<file path="config.mk">
export PLATFORM = ihp-sg13g2
export DESIGN_NAME = dmux8_dispatch
export DESIGN_NICKNAME = d
export VERILOG_FILES = /design/src/rtl/dmux8_dispatch_pkg.sv /design/src/rtl/rr_next8.sv /design/src/rtl/dmux8_dispatch.sv
export SDC_FILE = /design/constraint.sdc
export NUM_CORES = 1
export LEC_CHECK = 0
export BUFFER_PORTS_ARGS = -buffer_cell sg13g2_buf_4
export CORE_ASPECT_RATIO = 0.8
export CORE_UTILIZATION = 54
export DETAILED_ROUTE_END_ITERATION = 12
export PLACE_DENSITY = 0.82
export SETUP_SLACK_MARGIN = 0.15
export SLEW_MARGIN = 40
export SYNTH_ARGS = -nofsm -noshare
export SYNTH_HDL_FRONTEND = slang
export SYNTH_SLANG_ARGS = --single-unit
</file>
<file path="constraint.sdc">
create_clock -name clk -period 2.3 [get_ports clk]
set_input_delay 0.115 -clock clk [delete_from_list [all_inputs] [get_ports clk]]
set_output_delay 0.115 -clock clk [all_outputs]
set_load 0.005 [all_outputs]
</file>
<file path="src/rtl/dmux8_dispatch_pkg.sv">
// dmux8_dispatch_pkg
// Shared constants and types for the 8-way round-robin dispatcher.
//   NCHAN  - number of consumer channels
//   SEL_W  - width of the channel select / pointer
//   SKIP_W - width of the saturating retarget counter
//   state_e - dispatcher buffer state (empty / full)
package dmux8_dispatch_pkg;

    localparam int NCHAN  = 8;
    localparam int SEL_W  = 3;
    localparam int SKIP_W = 16;

    typedef enum logic [0:0] {
        ST_IDLE = 1'b0,
        ST_HOLD = 1'b1
    } state_e;

endpackage

</file>
<file path="src/rtl/rr_next8.sv">
// rr_next8
// Finds the first set bit of mask strictly after ptr, wrapping 7 -> 0.
// Position ptr itself is examined last, so a lone enabled channel maps to
// itself. With an all-zero mask, next returns ptr unchanged.
//   ptr  [2:0] in  : current pointer
//   mask [7:0] in  : candidate channels
//   next [2:0] out : selected channel
//   any        out : mask has at least one bit set
module rr_next8
    import dmux8_dispatch_pkg::*;
(
    input  logic [SEL_W-1:0] ptr,
    input  logic [NCHAN-1:0] mask,
    output logic [SEL_W-1:0] next,
    output logic             any
);

    logic [SEL_W-1:0] idx;
    logic             found;

    always_comb begin
        next  = ptr;
        found = 1'b0;
        idx   = '0;
        for (int i = 1; i <= NCHAN; i++) begin
            // i == NCHAN wraps back onto ptr itself.
            idx = ptr + SEL_W'(i);
            if (!found && mask[idx]) begin
                next  = idx;
                found = 1'b1;
            end
        end
    end

    assign any = |mask;

endmodule

</file>
<file path="src/rtl/dmux8_dispatch.sv">
// dmux8_dispatch
// Round-robin dispatcher with a one-entry buffer feeding an 8-way demux.
// Words arrive over a valid/ready handshake and are steered to channels in
// rotating order; disabled channels are skipped and a channel stalled for
// MAX_WAIT consecutive cycles is bypassed.
//   clk, rst_n         : clock, async active-low reset
//   in_valid/in_ready  : producer handshake, in_data the offered word
//   chan_en   [7:0]    : per-channel enable mask
//   out_ready [7:0]    : per-channel consumer ready
//   out_valid [7:0]    : one-hot (or zero) valid to consumers
//   out_data           : buffered word, shared by all channels
//   out_sel   [2:0]    : current target channel (demux select)
//   skip_cnt  [15:0]   : saturating count of stall retargets
//
// state | meaning
// ------+--------------------------------------------------
// IDLE  | buffer empty, accepting a word, no valid driven
// HOLD  | buffer full, offering word to channel ptr
module dmux8_dispatch
    import dmux8_dispatch_pkg::*;
#(
    parameter int DATA_W   = 16,
    parameter int MAX_WAIT = 4
) (
    input  logic              clk,
    input  logic              rst_n,
    input  logic              in_valid,
    output logic              in_ready,
    input  logic [DATA_W-1:0] in_data,
    input  logic [NCHAN-1:0]  chan_en,
    input  logic [NCHAN-1:0]  out_ready,
    output logic [NCHAN-1:0]  out_valid,
    output logic [DATA_W-1:0] out_data,
    output logic [SEL_W-1:0]  out_sel,
    output logic [SKIP_W-1:0] skip_cnt
);

    localparam logic [0:0] S_IDLE = ST_IDLE;
    localparam logic [0:0] S_HOLD = ST_HOLD;

    // Counter only needs to reach MAX_WAIT-1; the retarget fires on that cycle.
    localparam int WAIT_W = (MAX_WAIT < 2) ? 1 : $clog2(MAX_WAIT);
    localparam logic [WAIT_W-1:0] WAIT_LAST = WAIT_W'((MAX_WAIT == 0) ? 0 : MAX_WAIT - 1);

    logic [0:0]        state_q, state_d;
    logic [SEL_W-1:0]  ptr_q,   ptr_d;
    logic [WAIT_W-1:0] wait_q,  wait_d;
    logic [DATA_W-1:0] data_q,  data_d;
    logic [SKIP_W-1:0] skip_q,  skip_d;

    logic [SEL_W-1:0]  ptr_next;
    logic              any_en;
    logic              hold;
    logic              tgt_en;
    logic              fire;

    rr_next8 u_next (
        .ptr  (ptr_q),
        .mask (chan_en),
        .next (ptr_next),
        .any  (any_en)
    );

    assign hold   = (state_q == S_HOLD);
    assign tgt_en = chan_en[ptr_q];
    assign fire   = hold && tgt_en && out_ready[ptr_q];

    assign in_ready  = !hold || fire;
    assign out_valid = (hold && tgt_en) ? (NCHAN'(1) << ptr_q) : '0;
    assign out_data  = data_q;
    assign out_sel   = ptr_q;
    assign skip_cnt  = skip_q;

    always_comb begin
        state_d = state_q;
        ptr_d   = ptr_q;
        wait_d  = wait_q;
        data_d  = data_q;
        skip_d  = skip_q;
        case (state_q)
            S_IDLE: begin
                if (in_valid) begin
                    data_d  = in_data;
                    state_d = S_HOLD;
                end
            end
            S_HOLD: begin
                if (fire) begin
                    ptr_d  = ptr_next;
                    wait_d = '0;
                    if (in_valid) begin
                        data_d = in_data;
                    end else begin
                        state_d = S_IDLE;
                    end
                end else if (!tgt_en) begin
                    // Target disabled: move on without counting a stall.
                    // With no channel enabled ptr_next equals ptr_q.
                    if (any_en) begin
                        ptr_d = ptr_next;
                    end
                    wait_d = '0;
                end else if (MAX_WAIT != 0) begin
                    if (wait_q == WAIT_LAST) begin
                        ptr_d  = ptr_next;
                        wait_d = '0;
                        if (skip_q != '1) begin
                            skip_d = skip_q + 1'b1;
                        end
                    end else begin
                        wait_d = wait_q + 1'b1;
                    end
                end
            end
            default: state_d = S_IDLE;
        endcase
    end

    always_ff @(posedge clk or negedge rst_n) begin
        if (!rst_n) begin
            state_q <= S_IDLE;
            ptr_q   <= '0;
            wait_q  <= '0;
            data_q  <= '0;
            skip_q  <= '0;
        end else begin
            state_q <= state_d;
            ptr_q   <= ptr_d;
            wait_q  <= wait_d;
            data_q  <= data_d;
            skip_q  <= skip_d;
        end
    end

endmodule

</file>
==> flow_metrics.env, run 1 <==
export IMPL_status="completed"
export IMPL_core_area_um2=8120
export IMPL_io_pins=79
export IMPL_p_per_area_nw_per_um2=538
export IMPL_dr_pass1_iters=4
export IMPL_period_share_pct=86.1
export IMPL_cpLargestDelayFamily="multiplexers"
export IMPL_power_total_mw=3.15
export IMPL_first_global_vias=2405
export IMPL_synthFlopType="dfrbpq_1"
export IMPL_fillers=373
export IMPL_drv_fanout=0
export IMPL_min_path_type="primary input to flip-flop"
export IMPL_synth_cells=258
export IMPL_path_cells="buf_8, buf_1, mux2_1, mux4_1, nor4_2, a221oi_1, o21ai_1, mux2_1"
export IMPL_yosysUniqueCellTypes=32
export IMPL_crit_path_frequent_cell="mux2_1"
export IMPL_ys_seq_area_share_pct=40.7
export IMPL_wirelength_um=9800
export IMPL_peakVddDrop_v=0.00475
export IMPL_worstSkewPairLatency_ns=0.23
export IMPL_nets=394
export IMPL_synthToLayoutAreaGrowth_pct=28.3
export IMPL_taps=0
export IMPL_drive_above_1_share_pct=26.2
export IMPL_hold_viol=0
export IMPL_wl_metal3_um=4510
export IMPL_path_buf_inv=2
export IMPL_crit_path_max_incr_delay_ns=0.33
export IMPL_gp_congestion=0.564
export IMPL_grt_usage_pct=8.58
export IMPL_multiInputGateArea_um2=2490
export IMPL_synth_warnings=1
export IMPL_dpl_cell_area_um2=5700
export IMPL_dieHeight_um=117
export IMPL_cts_tree="done"
export IMPL_leakagePower_nw=186
export IMPL_skew_ns=0.00456
export IMPL_worstHoldStart="in_valid"
export IMPL_syn_num_nets=293
export IMPL_setup_viol=0
export IMPL_cts_hold_buf=0
export IMPL_port_buffers=78
export IMPL_crit_path_start="out_sel[0]"
export IMPL_numCtsBuffers=9
export IMPL_die_area_um2=16200
export IMPL_wl_per_cell_um=27.3
export IMPL_finalSetupTns_ns=0
export IMPL_grt_max_degree=9
export IMPL_tightest_slew_ns=0.386
export IMPL_ant_nets=0
export IMPL_fin_crit_ns=1.98
export IMPL_rsz0062_at_grt="false"
export IMPL_route_metal4_wl_um=262
export IMPL_register_area_um2=1860
export IMPL_crit_fanout=8
export IMPL_drt_vias_per_instance=6.19
export IMPL_grt_pass1_wl_um=15600
export IMPL_timing_fmax_ghz=0.505
export IMPL_relSlewSlack_pct=84.6
export IMPL_path_clk_slew_ns=0.04
export IMPL_syn_avg_cell_area_um2=17.7
export IMPL_initial_core_util_pct=56.3
export IMPL_slew_violations=0
export IMPL_rows=21
export IMPL_critPathLaunchType="flip-flop"
export IMPL_cp_required_ns=2.41
export IMPL_cts_sinks=38
export IMPL_dp_hpwl_um=7950
export IMPL_layout_commonest_cell="buf_4"
export IMPL_die_w_um=138
export IMPL_yosys_register_bits=38
export IMPL_antenna_found_initial=0
export IMPL_post_cts_setup_buffer_count=0
export IMPL_slowest_stage="dfrbpq_1"
export IMPL_drt_iter0_drc=134
export IMPL_cts_path_max_buffers=2
export IMPL_antennaDiodeCount=0
export IMPL_cts_repair_resized=0
export IMPL_metal2_length_um=5010
export IMPL_h_tree_depth=3
export IMPL_drv_cap=0
export IMPL_cts_root_buffer="buf_4"
export IMPL_arrival_ns=2.09
export IMPL_final_cell_mix="buf_4 (87), dfrbpq_1 (38), mux2_1 (30)"
export IMPL_via_count=2223
export IMPL_drc=0
export IMPL_r2r_start="out_sel[0]"
export IMPL_netlist_area_um2=4570
export IMPL_path_class="flip-flop to flip-flop"
export IMPL_design_area_um2=5860
export IMPL_gr_total_overflow=0
export IMPL_endpoint_kind="flip-flop"
final timing paths:
path | depth (start not counted) | endpoint | slack, ns
worst min-delay path | 2 | hold | 0.05
worst min register to register | 1 | skip_cnt[4] | 0.29
worst max register to register | 8 | out_sel[0] | 0.32
worst max-delay path | 8 | out_sel[0] | 0.32
min in group asynchronous | 1 | skip_cnt[5] | 0.09
max in group asynchronous | 4 | out_data[3] | 1.58
power breakdown:
part,switching [mW],internal (mW),total (mW)
Combinational,0.717,0.863,1.58
Sequential,0.108,1.18,1.28
Clock,0.141,0.146,0.287
Total,0.967,2.18,3.15
cell type report:
cell class                      count  area share [%]
Inverter                            9           0.836
Clock inverter                      2           0.186
Timing Repair Buffer              101            22.4
Clock buffer                        9            2.23
Multi-Input combinational cell    200            42.5
Sequential cell                    38            31.8
routing by layer:
metal,GRT usage (%),part of all wire [%],vias to the layer above
Metal3,14.2,46,61
Metal2,20.9,51,989
Metal4,0,2.7,6
Metal5,0,0.19,-
Metal1,-,-,1167
cells by family (layout without fill, tap and decap cells):
| family | count (synthesis) | after routing | synth area share, % |
|---|---|---|---|
| and+or+nand+nor | 109 | 109 | 21.8 |
| muxes | 42 | 42 | 20.3 |
| DFF | 38 | 38 | 40.7 |
| AOI/OAI and AO/OA | 35 | 35 | 8.02 |
| buffers and inverters | 20 | 121 | 4.69 |
| xor gates and xnor gates | 14 | 14 | 4.45 |
state kept, by name, summed over array words and instances (netlist names):
| name | count |
|---|---|
| wait_q | 2 |
| hold | 1 |
| out_sel | 3 |
| out_data | 16 |
| skip_cnt | 16 |
stage by stage:
step	utilization, %	hold WS (ns)	cells	setup slack (ns)
2_1_floorplan	-	0.212	258	0.706
3_3_place_gp	70.3	0.281	346	0.427
3_5_place_dp	70.3	0.281	346	0.313
4_1_cts	72.0	0.0425	357	0.293
5_1_grt	72.2	0.0348	359	0.189
6_report	72.2	0.0518	359	0.320
Yosys cell counts, types with 2 or more instances:
cell type,number,area [µm²]
a22oi_1,5,54.2
nand3_1,16,145
nor2b_1,11,99.8
nand3b_1,3,38.1
nand4_1,4,43.5
nand2b_1,9,81.6
mux2_1,30,544
mux4_1,8,305
dfrbpq_1,38,1860
and2_1,6,54.4
mux2_2,4,79.8
o21ai_1,15,136
buf_16,2,90.7
a221oi_1,4,58.1
nand2_1,19,138
buf_1,7,50.8
and4_1,4,58.1
and3_1,5,63.5
a21o_1,5,63.5
a21oi_1,6,54.4
nor3_1,5,45.4
inv_1,9,49.0
xor2_1,5,72.6
xnor2_1,9,131
nor2_1,22,160
worst register-to-register path, stage delays in order (launching register included):
cell	delay, ns
dfrbpq_1	0.33
buf_8	0.15
buf_1	0.15
mux2_1	0.23
mux4_1	0.28
nor4_2	0.25
a221oi_1	0.19
o21ai_1	0.09
mux2_1	0.18
Note: power is estimated with default switching activity, not from simulation.
==> run 2: changes to the inputs <==
--- a/config.mk
+++ b/config.mk
@@ -5,7 +5,7 @@
 export SDC_FILE = /design/constraint.sdc
 export NUM_CORES = 1
 export LEC_CHECK = 0
-export BUFFER_PORTS_ARGS = -buffer_cell sg13g2_buf_4
+export BUFFER_PORTS_ARGS = -buffer_cell sg13g2_buf_2
 export CORE_ASPECT_RATIO = 0.8
 export CORE_UTILIZATION = 54
 export DETAILED_ROUTE_END_ITERATION = 12
==> run 2 against run 1 <==
Count of clock-buffer cells in the layout unchanged. Sequential cell count unchanged. Routed wire length decreased by 4.4%. Power decreased by 4.0%. Cell count decreased by 1.1%. Utilization decreased by 5.8 points. Maximum frequency decreased by 2.3%. Clock skew increased by 0.0022 ns. Critical path type unchanged. Largest power group unchanged.
==> flow_metrics.env, run 2 (synthesis gave the netlist of run 1 again) <==
export IMPL_fin_crit_ns=2.03
export IMPL_drt_iter0_drc=126
export IMPL_drive_above_1_share_pct=26.2
export IMPL_use_metal2_pct=18.8
export IMPL_dr_pass1_iters=4
export IMPL_grt_pass1_wl_um=14700
export IMPL_port_buffers=78
export IMPL_rsz0062_at_grt="false"
export IMPL_cts_tree="done"
export IMPL_grt_busiest_layer="Metal2"
export IMPL_gr_total_overflow=0
export IMPL_setup_viol=0
export IMPL_skew_ns=0.00677
export IMPL_period_share_pct=88.1
export IMPL_die_w_um=138
export IMPL_via_count=2205
export IMPL_drv_cap=0
export IMPL_dp_hpwl_um=7680
export IMPL_grt_usage_pct=7.95
export IMPL_timing_fmax_ghz=0.493
export IMPL_synthToLayoutAreaGrowth_pct=18.0
export IMPL_wirelength_um=9370
export IMPL_cts_hold_buf=0
export IMPL_arrival_ns=2.12
export IMPL_worstSkewPairLatency_ns=0.22
export IMPL_first_global_vias=2318
export IMPL_nets=390
export IMPL_finalSetupTns_ns=0
export IMPL_crit_fanout=8
export IMPL_gp_congestion=0.559
export IMPL_cts_path_max_buffers=2
export IMPL_post_cts_setup_buffer_count=0
export IMPL_status="completed"
export IMPL_grt_max_degree=9
export IMPL_drc=0
export IMPL_p_per_area_nw_per_um2=561
export IMPL_dieHeight_um=117
export IMPL_peakVddDrop_v=0.00510
export IMPL_endpoint_kind="flip-flop"
export IMPL_fillers=382
export IMPL_path_class="flip-flop to flip-flop"
export IMPL_cts_repair_resized=0
export IMPL_wl_per_cell_um=26.4
export IMPL_slew_violations=0
export IMPL_use_metal3_pct=13.6
export IMPL_utilization_pct=66.4
export IMPL_initial_core_util_pct=56.3
export IMPL_cts_root_buffer="buf_4"
export IMPL_critPathLaunchType="flip-flop"
export IMPL_tightest_slew_ns=0.417
export IMPL_design_area_um2=5390
export IMPL_ant_nets=0
export IMPL_cts_sinks=38
export IMPL_dpl_cell_area_um2=5250
export IMPL_r2r_setup_slack_ns=0.27
export IMPL_taps=0
export IMPL_path_clk_slew_ns=0.04
export IMPL_numCtsBuffers=9
export IMPL_drt_vias_per_instance=6.21
export IMPL_layout_commonest_cell="buf_2"
export IMPL_rows=21
export IMPL_antennaDiodeCount=0
export IMPL_relSlewSlack_pct=83.4
export IMPL_power_total_mw=3.02
export IMPL_hold_viol=0
export IMPL_drv_fanout=0
export IMPL_h_tree_depth=3
export IMPL_antenna_found_initial=0
export IMPL_io_pins=79
export IMPL_min_path_type="primary input to flip-flop"
export IMPL_core_area_um2=8120
export IMPL_final_cell_mix="buf_2 (78), dfrbpq_1 (38), mux2_1 (30)"
export IMPL_cp_required_ns=2.39
export IMPL_leakagePower_nw=207
export IMPL_die_area_um2=16200
export IMPL_metal4_usage_pct=0
run 2: cell types whose count changed in the layout (fill, tap and decap cells not counted), sizes merged:
cell / before / now
buf: 110 / 106
run 2: area by class of cell:
type                    count  area, µm²  area share, %
multi-input cells         200       2490           46.2
flip-flops and latches     38       1860           34.5
clock buffers               9        131           2.42
repair buffers             97        846           15.7
clock inverters             2       10.9          0.202
inverters                   9       49.0          0.909
run 2: final timing paths:
kind,end,cells after the start,from
min,hold,2,in_valid
max reg2reg,out_sel[0],8,out_sel[0]
min reg2reg,skip_cnt[12],1,skip_cnt[12]
max in group asynchronous,out_data[10],3,rst_n
min in group asynchronous,skip_cnt[6],1,rst_n
max,out_sel[0],8,out_sel[0]
run 2: critical path, cell delays in order, from the launching register on:
cell and delay, ns:
dfrbpq_1 0.28, buf_1 0.13, buf_1 0.17, mux2_2 0.24, mux4_1 0.28, nor4_2 0.27
a221oi_1 0.22, o21ai_1 0.09, mux2_1 0.21
run 2: where the power goes:
group / switching [mW] / internal [mW]
clock network: 0.143 / 0.146
registers: 0.108 / 1.18
logic: 0.712 / 0.740
total: 0.963 / 2.06
run 2: through the flow:
step / instances / setup slack [ns] / hold WS [ns]
finish: 355 / 0.273 / 0.0642
global route: 355 / 0.165 / 0.0386
CTS: 355 / 0.309 / 0.0554
detailed placement: 344 / 0.328 / 0.278
global placement: 344 / 0.420 / 0.277
floorplan: 258 / 0.706 / 0.212
run 2: per-layer routing:
metal | vias to the layer above | routed length, µm
Metal3 | 34 | 4450
Metal4 | 0 | 118
Metal5 | - | 0
Metal1 | 1154 | -
Metal2 | 1017 | 4790
